===== config.mk =====
export PLATFORM = ihp-sg13g2
export DESIGN_NAME = cache_flush_walker_flat
export DESIGN_NICKNAME = d
export VERILOG_FILES = /design/src/rtl/cache_flush_walker_pkg.sv /design/src/rtl/cache_flush_walker_if.sv /design/src/rtl/cache_flush_walker.sv /design/src/flat_wrapper.sv
export SDC_FILE = /design/constraint.sdc
export NUM_CORES = 1
export LEC_CHECK = 0
export BUFFER_PORTS_ARGS = -buffer_cell sg13g2_buf_2
export CAP_MARGIN = 10
export CORE_UTILIZATION = 47
export CTS_CLUSTER_SIZE = 8
export DETAILED_ROUTE_END_ITERATION = 7
export PLACE_DENSITY = 0.81
export SLEW_MARGIN = 20
export SYNTH_ARGS = -nofsm -noshare
export SYNTH_HDL_FRONTEND = slang
export SYNTH_SLANG_ARGS = --single-unit

===== constraint.sdc =====
create_clock -name clk -period 1 [get_ports clk]
set_input_delay 0.2 -clock clk [delete_from_list [all_inputs] [get_ports clk]]
set_output_delay 0.2 -clock clk [all_outputs]
set_load 0.1 [all_outputs]

===== src/rtl/cache_flush_walker_pkg.sv =====
// ============================================================================
//  Module      : cache_types (package)
//  Description : Shared state encoding and default geometry for the flush walker.
//  Revision    : 1.0 - initial release
// ============================================================================
`default_nettype none

package cache_types;

    localparam int S_INDEX_DEF = 3;
    localparam int S_TAG_DEF   = 24;

    typedef enum logic [2:0] {
        IDLE  = 3'd0,
        SCAN  = 3'd1,
        WB    = 3'd2,
        CLEAR = 3'd3,
        DONE  = 3'd4
    } flush_state_t;

endpackage : cache_types

`default_nettype wire


===== src/rtl/cache_flush_walker_if.sv =====
// ============================================================================
//  Module      : cache_flush_walker_if
//  Description : Control, dirty/tag array and writeback signals of the walker.
//  Revision    : 1.0 - initial release
// ============================================================================
`default_nettype none

interface cache_flush_walker_if
    import cache_types::*;
#(
    parameter int s_index = S_INDEX_DEF,
    parameter int s_tag   = S_TAG_DEF
) ();

    logic               flush_start;
    logic               flush_busy;
    logic               flush_done;
    logic [s_index-1:0] dirty_rindex;
    logic               dirty_in;
    logic [s_tag-1:0]   tag_in;
    logic               dirty_load;
    logic [s_index-1:0] dirty_windex;
    logic               dirty_datain;
    logic               wb_req;
    logic [s_index-1:0] wb_index;
    logic [s_tag-1:0]   wb_tag;
    logic               wb_ack;

    // Walker side
    modport master (
        input  flush_start, dirty_in, tag_in, wb_ack,
        output flush_busy, flush_done, dirty_rindex, dirty_load,
               dirty_windex, dirty_datain, wb_req, wb_index, wb_tag
    );

    // Parent side: arrays and memory port
    modport slave (
        output flush_start, dirty_in, tag_in, wb_ack,
        input  flush_busy, flush_done, dirty_rindex, dirty_load,
               dirty_windex, dirty_datain, wb_req, wb_index, wb_tag
    );

endinterface : cache_flush_walker_if

`default_nettype wire


===== src/rtl/cache_flush_walker.sv =====
// ============================================================================
//  Module      : cache_flush_walker
//  Description : Walks every set, writes back dirty lines and clears their bits.
//  Revision    : 1.0 - initial release
// ============================================================================
`default_nettype none

module cache_flush_walker
    import cache_types::*;
#(
    parameter int s_index = S_INDEX_DEF,
    parameter int s_tag   = S_TAG_DEF
) (
    input  wire logic          clk,
    input  wire logic          rst,
    cache_flush_walker_if.master bus
);

    localparam logic [s_index-1:0] LAST_IDX = '1;

    flush_state_t       state_q, state_d;
    logic [s_index-1:0] idx_q,   idx_d;
    logic [s_tag-1:0]   tag_q,   tag_d;

    always_ff @(posedge clk or negedge rst) begin
        if (!rst) begin
            state_q <= IDLE;
            idx_q   <= '0;
            tag_q   <= '0;
        end else begin
            state_q <= state_d;
            idx_q   <= idx_d;
            tag_q   <= tag_d;
        end
    end

    // Termination uses the LAST_IDX compare so idx never wraps mid-walk.
    always_comb begin
        state_d = state_q;
        idx_d   = idx_q;
        tag_d   = tag_q;
        case (state_q)
            IDLE: begin
                if (bus.flush_start) begin
                    state_d = SCAN;
                    idx_d   = '0;
                end
            end
            SCAN: begin
                if (bus.dirty_in) begin
                    tag_d   = bus.tag_in;
                    state_d = WB;
                end else if (idx_q == LAST_IDX) begin
                    state_d = DONE;
                end else begin
                    idx_d = idx_q + 1'b1;
                end
            end
            WB: begin
                if (bus.wb_ack) begin
                    state_d = CLEAR;
                end
            end
            CLEAR: begin
                if (idx_q == LAST_IDX) begin
                    state_d = DONE;
                end else begin
                    idx_d   = idx_q + 1'b1;
                    state_d = SCAN;
                end
            end
            DONE: begin
                state_d = IDLE;
            end
            default: begin
                state_d = IDLE;
            end
        endcase
    end

    // Outputs decode registered state only; wb_ack never reaches wb_req.
    assign bus.flush_busy   = (state_q != IDLE);
    assign bus.flush_done   = (state_q == DONE);
    assign bus.wb_req       = (state_q == WB);
    assign bus.dirty_load   = (state_q == CLEAR);
    assign bus.dirty_rindex = idx_q;
    assign bus.dirty_windex = idx_q;
    assign bus.dirty_datain = 1'b0;
    assign bus.wb_index     = idx_q;
    assign bus.wb_tag       = tag_q;

endmodule : cache_flush_walker

`default_nettype wire


===== src/flat_wrapper.sv =====
// flat-port wrapper written by rule: the top's interface ports become plain ports
module cache_flush_walker_flat import cache_types::*;
#(
    parameter int s_index = S_INDEX_DEF,
    parameter int s_tag   = S_TAG_DEF
)
  (clk, rst, bus_flush_start, bus_dirty_in, bus_tag_in, bus_wb_ack, bus_flush_busy, bus_flush_done, bus_dirty_rindex, bus_dirty_load, bus_dirty_windex, bus_dirty_datain, bus_wb_req, bus_wb_index, bus_wb_tag);
  cache_flush_walker_if #(.s_index(s_index), .s_tag(s_tag)) bus_i ();
  input  wire logic clk;
  input  wire logic rst;
  input wire logic [$bits(bus_i.flush_start)-1:0] bus_flush_start;
  input wire logic [$bits(bus_i.dirty_in)-1:0] bus_dirty_in;
  input wire logic [$bits(bus_i.tag_in)-1:0] bus_tag_in;
  input wire logic [$bits(bus_i.wb_ack)-1:0] bus_wb_ack;
  output wire logic [$bits(bus_i.flush_busy)-1:0] bus_flush_busy;
  output wire logic [$bits(bus_i.flush_done)-1:0] bus_flush_done;
  output wire logic [$bits(bus_i.dirty_rindex)-1:0] bus_dirty_rindex;
  output wire logic [$bits(bus_i.dirty_load)-1:0] bus_dirty_load;
  output wire logic [$bits(bus_i.dirty_windex)-1:0] bus_dirty_windex;
  output wire logic [$bits(bus_i.dirty_datain)-1:0] bus_dirty_datain;
  output wire logic [$bits(bus_i.wb_req)-1:0] bus_wb_req;
  output wire logic [$bits(bus_i.wb_index)-1:0] bus_wb_index;
  output wire logic [$bits(bus_i.wb_tag)-1:0] bus_wb_tag;
  assign bus_i.flush_start = bus_flush_start;
  assign bus_i.dirty_in = bus_dirty_in;
  assign bus_i.tag_in = bus_tag_in;
  assign bus_i.wb_ack = bus_wb_ack;
  assign bus_flush_busy = bus_i.flush_busy;
  assign bus_flush_done = bus_i.flush_done;
  assign bus_dirty_rindex = bus_i.dirty_rindex;
  assign bus_dirty_load = bus_i.dirty_load;
  assign bus_dirty_windex = bus_i.dirty_windex;
  assign bus_dirty_datain = bus_i.dirty_datain;
  assign bus_wb_req = bus_i.wb_req;
  assign bus_wb_index = bus_i.wb_index;
  assign bus_wb_tag = bus_i.wb_tag;
  cache_flush_walker #(.s_index(s_index), .s_tag(s_tag)) u_core (.clk(clk), .rst(rst), .bus(bus_i));
endmodule

==> impl_results.md, run 1 <==
* Final nets at around 210
* Hpwl dp at 3.958 mm
* Share of cells above drive strength 1 at 51.32%
* WS Path Type: reg2out
* TNS Setup at 0 ps
* Worst-Skew Late Latency at 210 ps
* Final min period at between 900 and 1000 ps
* Max-fanout violation count at 0
* Fin. Hold Viols at 0
* Worst endpoint required time at roughly 800 ps
* CTS tree: built
* Ant diodes at 0
* Worst hold stages at 2
* Area leader, netlist: dfrbpq_1
* Pins over their slew limit at 0
* Final setup viols at 0
* Post-route clock period utilization at between 90% and 100%
* Synth cell types at 19
* Final WL at about 5.0 mm
* Cell Area, Synth at 2342 um^2
* Max Fanout on Critical Path at 3
* Post-synth top area share at 62.74%
* Post-synthesis register bit count at 30
* Final instance area at ~3300 um^2
* Top-count cell post-synth: dfrbpq_1
* Synth top cells by count: dfrbpq_1 (30), mux2_1 (19), buf_1 (7), o21ai_1 (6)
* # DRC at 0
* Initial drt markers at a little under 50
* Avg Vias per Cell at ~5.2
* Clock skew at between 6 and 7 ps
* Comb power frac at 54.1%
* Synth Area per Inst at 23.19 um^2
* Clock transition at path regs at ~40 ps
* Largest net degree at the start of global routing at 9
* Dpl ws at 20.55 ps
* Grt total ovfl at 0
* Outcome: finished clean
* Post-Syn Instances at 101
* Setup ws final at just under 10 ps
* Initial antenna violation count at 0
* Metal3 Routed Length at about 2.2 mm
* Routed Metal2 length at ~2.7 mm
* # port buffers at between 60 and 70
* Vias post-DR at 991
* Global-route wire length before repair at approximately 7.5 mm
* All-Layer GR Usage at under 10%
* HP Class: in2reg
* NetSw at roughly 3.5 mW
* Hold path start: bus_tag_in[3]
* CTS Buf Count at 9
* Seq/Total Area, Yosys at a little over three fifths
* Max-Cap Viols at 0
* CTS Sinks at 30
* Hold buffers post-CTS at 0
* Crit start category: flip-flop
* Crit. Startpoint: u_core.state_q[0]
* Crit. End Element: output pin
* Clk buf depth at 2
* Synthesized Nets at between 100 and 150
* Number of fill cells at 218
* Placed Instance Area at slightly below 3000 um^2
* Unrepaired setup endpoints after global routing: yes
* Power per standard cell area at between 2000 and 2500 nW/um^2
* Top cells by area, synth: dfrbpq_1 (63%), mux2_1 (15%), mux2_2 (4.3%)
* Worst hold slack at roughly 180 ps
* Reg2reg end: u_core.bus.wb_tag[22]
* Detailed Routing Iterations Pass 1 at 4
* Die Ht at approximately 110 um
* RR Startpoint: u_core.state_q[0]
* Worst EP arrival at just under 800 ps
* WHS Endpoint: u_core.bus.wb_tag[3]
* Seq pwr share at a little over a third
* Die width at between 100 and 150 um
* Worst-margin pin slew at 223.0 ps
* Worst R2R Path Depth at 5
* Highest clock rate at about 1000 MHz
* Initial Util at approximately half
* Leakage power at 122.0 nW
* Routed length per instance at about 26 um
* CTS H-Tree Depth at 3
* Core area at 4768 um^2
* Synthesis Warnings at 1
* Well-tap cell count at 0
* Ports at 67
* Most used DFF post-synth: dfrbpq_1
* R2R Setup Slk at approximately 30 ps
* Cell Int Power at around 3.9 mW
* Clock share of power at 9.3%
* Number of global-route vias before repair at approximately 1100
* Area delta synth->final at 38.88%
* Die area at roughly 11000 um^2
* Finished Core Util at 68.23%
* Metal4 WL at 41 um
* Max VDD drop at about 11 mV
* Num rows at 18
* Slew HR at between 90% and 100%
* Sw frac at approximately 47%
* Antenna Nets Post-Route at 0
* Root Driver: buf_4
* RePlAce Congestion at just over 0.5
flip-flops by register name (all words and copies together), names as in the netlist:
| name | cells |
|---|---|
| u_core.state_q | 3 |
| u_core.bus.wb_tag | 24 |
| u_core.bus.dirty_rindex | 3 |
per-layer routing:
layer / vias up / global-route usage, % / share of wire, %
Metal1: 534 / - / -
Metal2: 443 / 17.04 / 55
Metal3: 14 / 9.669 / 44
Metal4: 0 / 0 / 0.82
Metal5: - / 0 / 0
how the worst max path moves through the flow:
stage	end	cells after the start	slack [ps]
after floorplan	bus_dirty_load	2	30
after global placement	u_core.bus.wb_tag[19]	5	50
after detailed placement	u_core.bus.wb_tag[19]	5	20
after CTS	bus_flush_done	3	-1
after global routing	bus_dirty_load	3	-40
final	bus_dirty_load	3	10
stage by stage:
step	power (mW)	instances
after CTS	7.254	186
after global placement	6.417	168
after detailed placement	6.482	168
after global routing	7.594	189
after floorplan	5.775	101
final	7.318	189
cells in the final DEF, fill, tap and decap left out, drive strengths merged:
cell type and instances:
buf 95, dfrbpq 30, mux2 24, o21ai 6, nand2 6, nand2b 4
inv 4, nand3 4, and2 4, nor2b 3, nor3 3, a21oi 2
nor2 2, a22oi 1, tielo 1
power groups by stage:
stage	combinational, mW	sequential, mW	clock, mW
final	3.96	2.68	0.677
after global routing	4.11	2.74	0.746
after CTS	3.89	2.67	0.691
after detailed placement	3.80	2.69	0
after global placement	3.75	2.67	0
after floorplan	1.30	4.48	0
kinds of logic after synthesis:
group	after synthesis	share of synthesized area (%)
flip-flops	30	62.74
AND/OR/NAND/NOR	26	9.760
multiplexers	24	18.98
buffers and inverters	11	4.648
AO/OA/AOI/OAI	9	3.562
other	1	0.3098
final cells by class:
cell class | instances | area (um^2) | share of cell area (%)
Sequential cell | 30 | 1481 | 45.51
Multi-Input combinational cell | 59 | 769.3 | 23.65
Inverter | 2 | 10.89 | 0.3346
Clock inverter | 2 | 10.89 | 0.3346
Clock buffer | 14 | 166.9 | 5.131
Tie cell | 1 | 7.258 | 0.2231
Timing Repair Buffer | 81 | 807.4 | 24.82
what timing repair did:
| action | 4_1_cts | 5_1_grt |
|---|---|---|
| setup buffers | 2 | 3 |
| pin swaps | 1 | 2 |
| endpoints found under the setup margin | 4 | 24 |
| hold endpoints to repair | 0 | 0 |
| gates resized for setup | 8 | 12 |
critical path, stage by stage, from the launching register on:
cell	delay [ps]
dfrbpq_2	210
nor2b_2	130
and2_1	120
buf_8	110
Note: power is estimated with default switching activity, not from simulation.
==> run 2: changes to the inputs <==
PLACE_DENSITY = unset   (was 0.81)
PLACE_DENSITY_LB_ADDON = 0.08   (was unset)
==> run 2 against run 1 <==
Via count down 1.8%. Critical path type unchanged. Critical path depth unchanged. Clock skew shrank 2.1 ps. Flip-flop and latch count unchanged. Sequential share of layout area up 0.54 points.
==> impl_results.md, run 2 (synthesis gave the netlist of run 1 again) <==
* Ant diodes at 0 (unchanged)
* Commonest non-fill, non-tap cell in the layout: buf_2 (unchanged)
* Most frequent cells in the layout: buf_2 (65), dfrbpq_1 (24), mux2_1 (19), buf_4 (13), buf_1 (9) (was buf_2 (64), dfrbpq_1 (24), mux2_1 (19), buf_1 (14), buf_4 (12))
* HP Class: in2reg (unchanged)
* CTS Buf Count at 9 (unchanged)
* Routed Metal2 length at 2.652 mm (was 2.738 mm)
* Pins over their slew limit at 0 (unchanged)
* Power per standard cell area at 2250 nW/um^2 (was 2249 nW/um^2)
* Num rows at 18 (unchanged)
* Die area at 11150 um^2 (unchanged)
* Area delta synth->final at 37.26% (was 38.88%)
* Max Fanout on Critical Path at 4 (was 3)
* Worst-margin pin slew at 218.6 ps (was 223.0 ps)
* Worst EP arrival at 760 ps (was 790 ps)
* Antenna Nets Post-Route at 0 (unchanged)
* Die Ht at 105.6 um (unchanged)
* CTS Sinks at 30 (unchanged)
* Outcome: finished clean (unchanged)
* WS Path Type: reg2out (unchanged)
* Fin. Hold Viols at 0 (unchanged)
* Initial antenna violation count at 0 (unchanged)
* Max VDD drop at 19.19 mV (was 10.83 mV)
* Avg Vias per Cell at 5.259 (was 5.243)
* Worst endpoint required time at 800 ps (about the same)
* # DRC at 0 (unchanged)
* # port buffers at 65 (unchanged)
* Final nets at 209 (was 213)
* Clock skew at 4.612 ps (was 6.723 ps)
* Highest clock rate at 1041 MHz (was 1010 MHz)
* Detailed Routing Iterations Pass 1 at 4 (unchanged)
* Max-fanout violation count at 0 (unchanged)
* Crit. End Element: output pin (unchanged)
* Cells after DPL at 167 (was 168)
* Slew HR at 91.28% (was 91.11%)
* Worst-Skew Late Latency at 220 ps (was 210 ps)
* Number of global-route vias before repair at 1068 (was 1105)
* Core area at 4768 um^2 (unchanged)
* Metal4 WL at 68 um (was 41 um)
* Max reg flops at 24 (unchanged)
* Initial drt markers at 43 (was 49)
* Crit start category: flip-flop (unchanged)
* RePlAce Congestion at 0.5287 (was 0.5127)
* Final WL at 4.786 mm (was 5.004 mm)
* Initial Util at 49.12% (unchanged)
* TNS Setup at 0 ps (unchanged)
* Final setup viols at 0 (unchanged)
* Share of cells above drive strength 1 at 52.43% (was 51.32%)
* All-Layer GR Usage at 6.348% (was 6.443%)
* Hold buffers post-CTS at 0 (unchanged)
* Final min period at 960.6 ps (was 990.2 ps)
* Ports at 67 (unchanged)
* Vias post-DR at 973 (was 991)
* Metal3 Routed Length at 2.064 mm (was 2.224 mm)
* Hpwl dp at 3.915 mm (was 3.958 mm)
* Largest net degree at the start of global routing at 9 (unchanged)
* CTS tree: built (unchanged)
* Leakage power at 121.9 nW (was 122.0 nW)
* Root Driver: buf_4 (unchanged)
* Clock transition at path regs at 40 ps (about the same)
* CTS H-Tree Depth at 3 (unchanged)
* Post-route clock period utilization at 96.06% (was 99.02%)
* Global-route wire length before repair at 7.308 mm (was 7.531 mm)
* Grt total ovfl at 0 (unchanged)
* Clk buf depth at 2 (unchanged)
* Fin cells at 185 (was 189)
* Unrepaired setup endpoints after global routing: yes (unchanged)
* Die width at 105.6 um (unchanged)
* Max-Cap Viols at 0 (unchanged)
* Routed length per instance at 25.87 um (was 26.48 um)
* Well-tap cell count at 0 (unchanged)
run 2: changes by cell type in the layout (fill, tap and decap cells not counted):
cell | previous run | this run
buf_1 | 14 | 9
and2_1 | 3 | 4
and2_2 | 1 | 0
buf_2 | 64 | 65
buf_4 | 12 | 13
buf_8 | 5 | 4
run 2: final timing paths:
check / start / end / slack (ps) / depth (start not counted)
worst max register to register: u_core.state_q[0] / u_core.bus.wb_tag[9] / 60 / 6
worst min register to register: u_core.bus.dirty_rindex[0] / u_core.bus.dirty_rindex[0] / 320 / 1
max in group asynchronous: rst / u_core.bus.wb_tag[1] / 500 / 2
worst max-delay path: u_core.state_q[0] / bus_flush_done / 40 / 3
worst min-delay path: bus_tag_in[6] / u_core.bus.wb_tag[6] / 170 / 2
min in group asynchronous: rst / u_core.state_q[0] / 220 / 1
run 2: repair_timing:
item / in CTS / in global routing
resized for setup: 8 / 4
setup buffers: 1 / 1
setup endpoints to repair: 4 / 19
endpoints found under the hold margin: 0 / 0
pin swaps: 0 / 2
run 2: where the power goes:
group | internal (mW) | total, mW | switching (mW)
Combinational | 0.991 | 3.87 | 2.88
Clock | 0.390 | 0.685 | 0.295
Sequential | 2.43 | 2.68 | 0.244
Total | 3.82 | 7.23 | 3.42
run 2: critical path, stage by stage (launching register included):
cell and delay [ps]:
dfrbpq_2 200, buf_2 90, nor3_2 120, buf_8 140
run 2: final cells by class:
| cell class | count | area [um^2] |
|---|---|---|
| Multi-Input combinational cell | 59 | 767.5 |
| Fill cell | 231 | 1553 |
| Timing Repair Buffer | 77 | 771.1 |
| Sequential cell | 30 | 1481 |
| Clock inverter | 2 | 10.89 |
| Inverter | 2 | 10.89 |
| Tie cell | 1 | 7.258 |
| Clock buffer | 14 | 166.9 |
run 2: metrics by stage:
stage                     power (mW)  setup slack [ps]  hold slack [ps]  area [um^2]  util, %
final                          7.234             39.35            173.4         3215    67.43
after global routing           7.510            -1.889            156.5         3215    67.43
after CTS                      7.265            0.1613            167.1         3201    67.12
after detailed placement       6.505             52.24            309.3         2965    62.18
after global placement         6.464             76.09            302.5         2965    62.18
after floorplan                5.775             25.69            297.0         2364        -
run 2: metal layers:
metal	share of wire [%]	global-route usage, %
Metal4	1.4	0.1328
Metal5	0	0
Metal2	55	16.47
Metal3	43	9.669
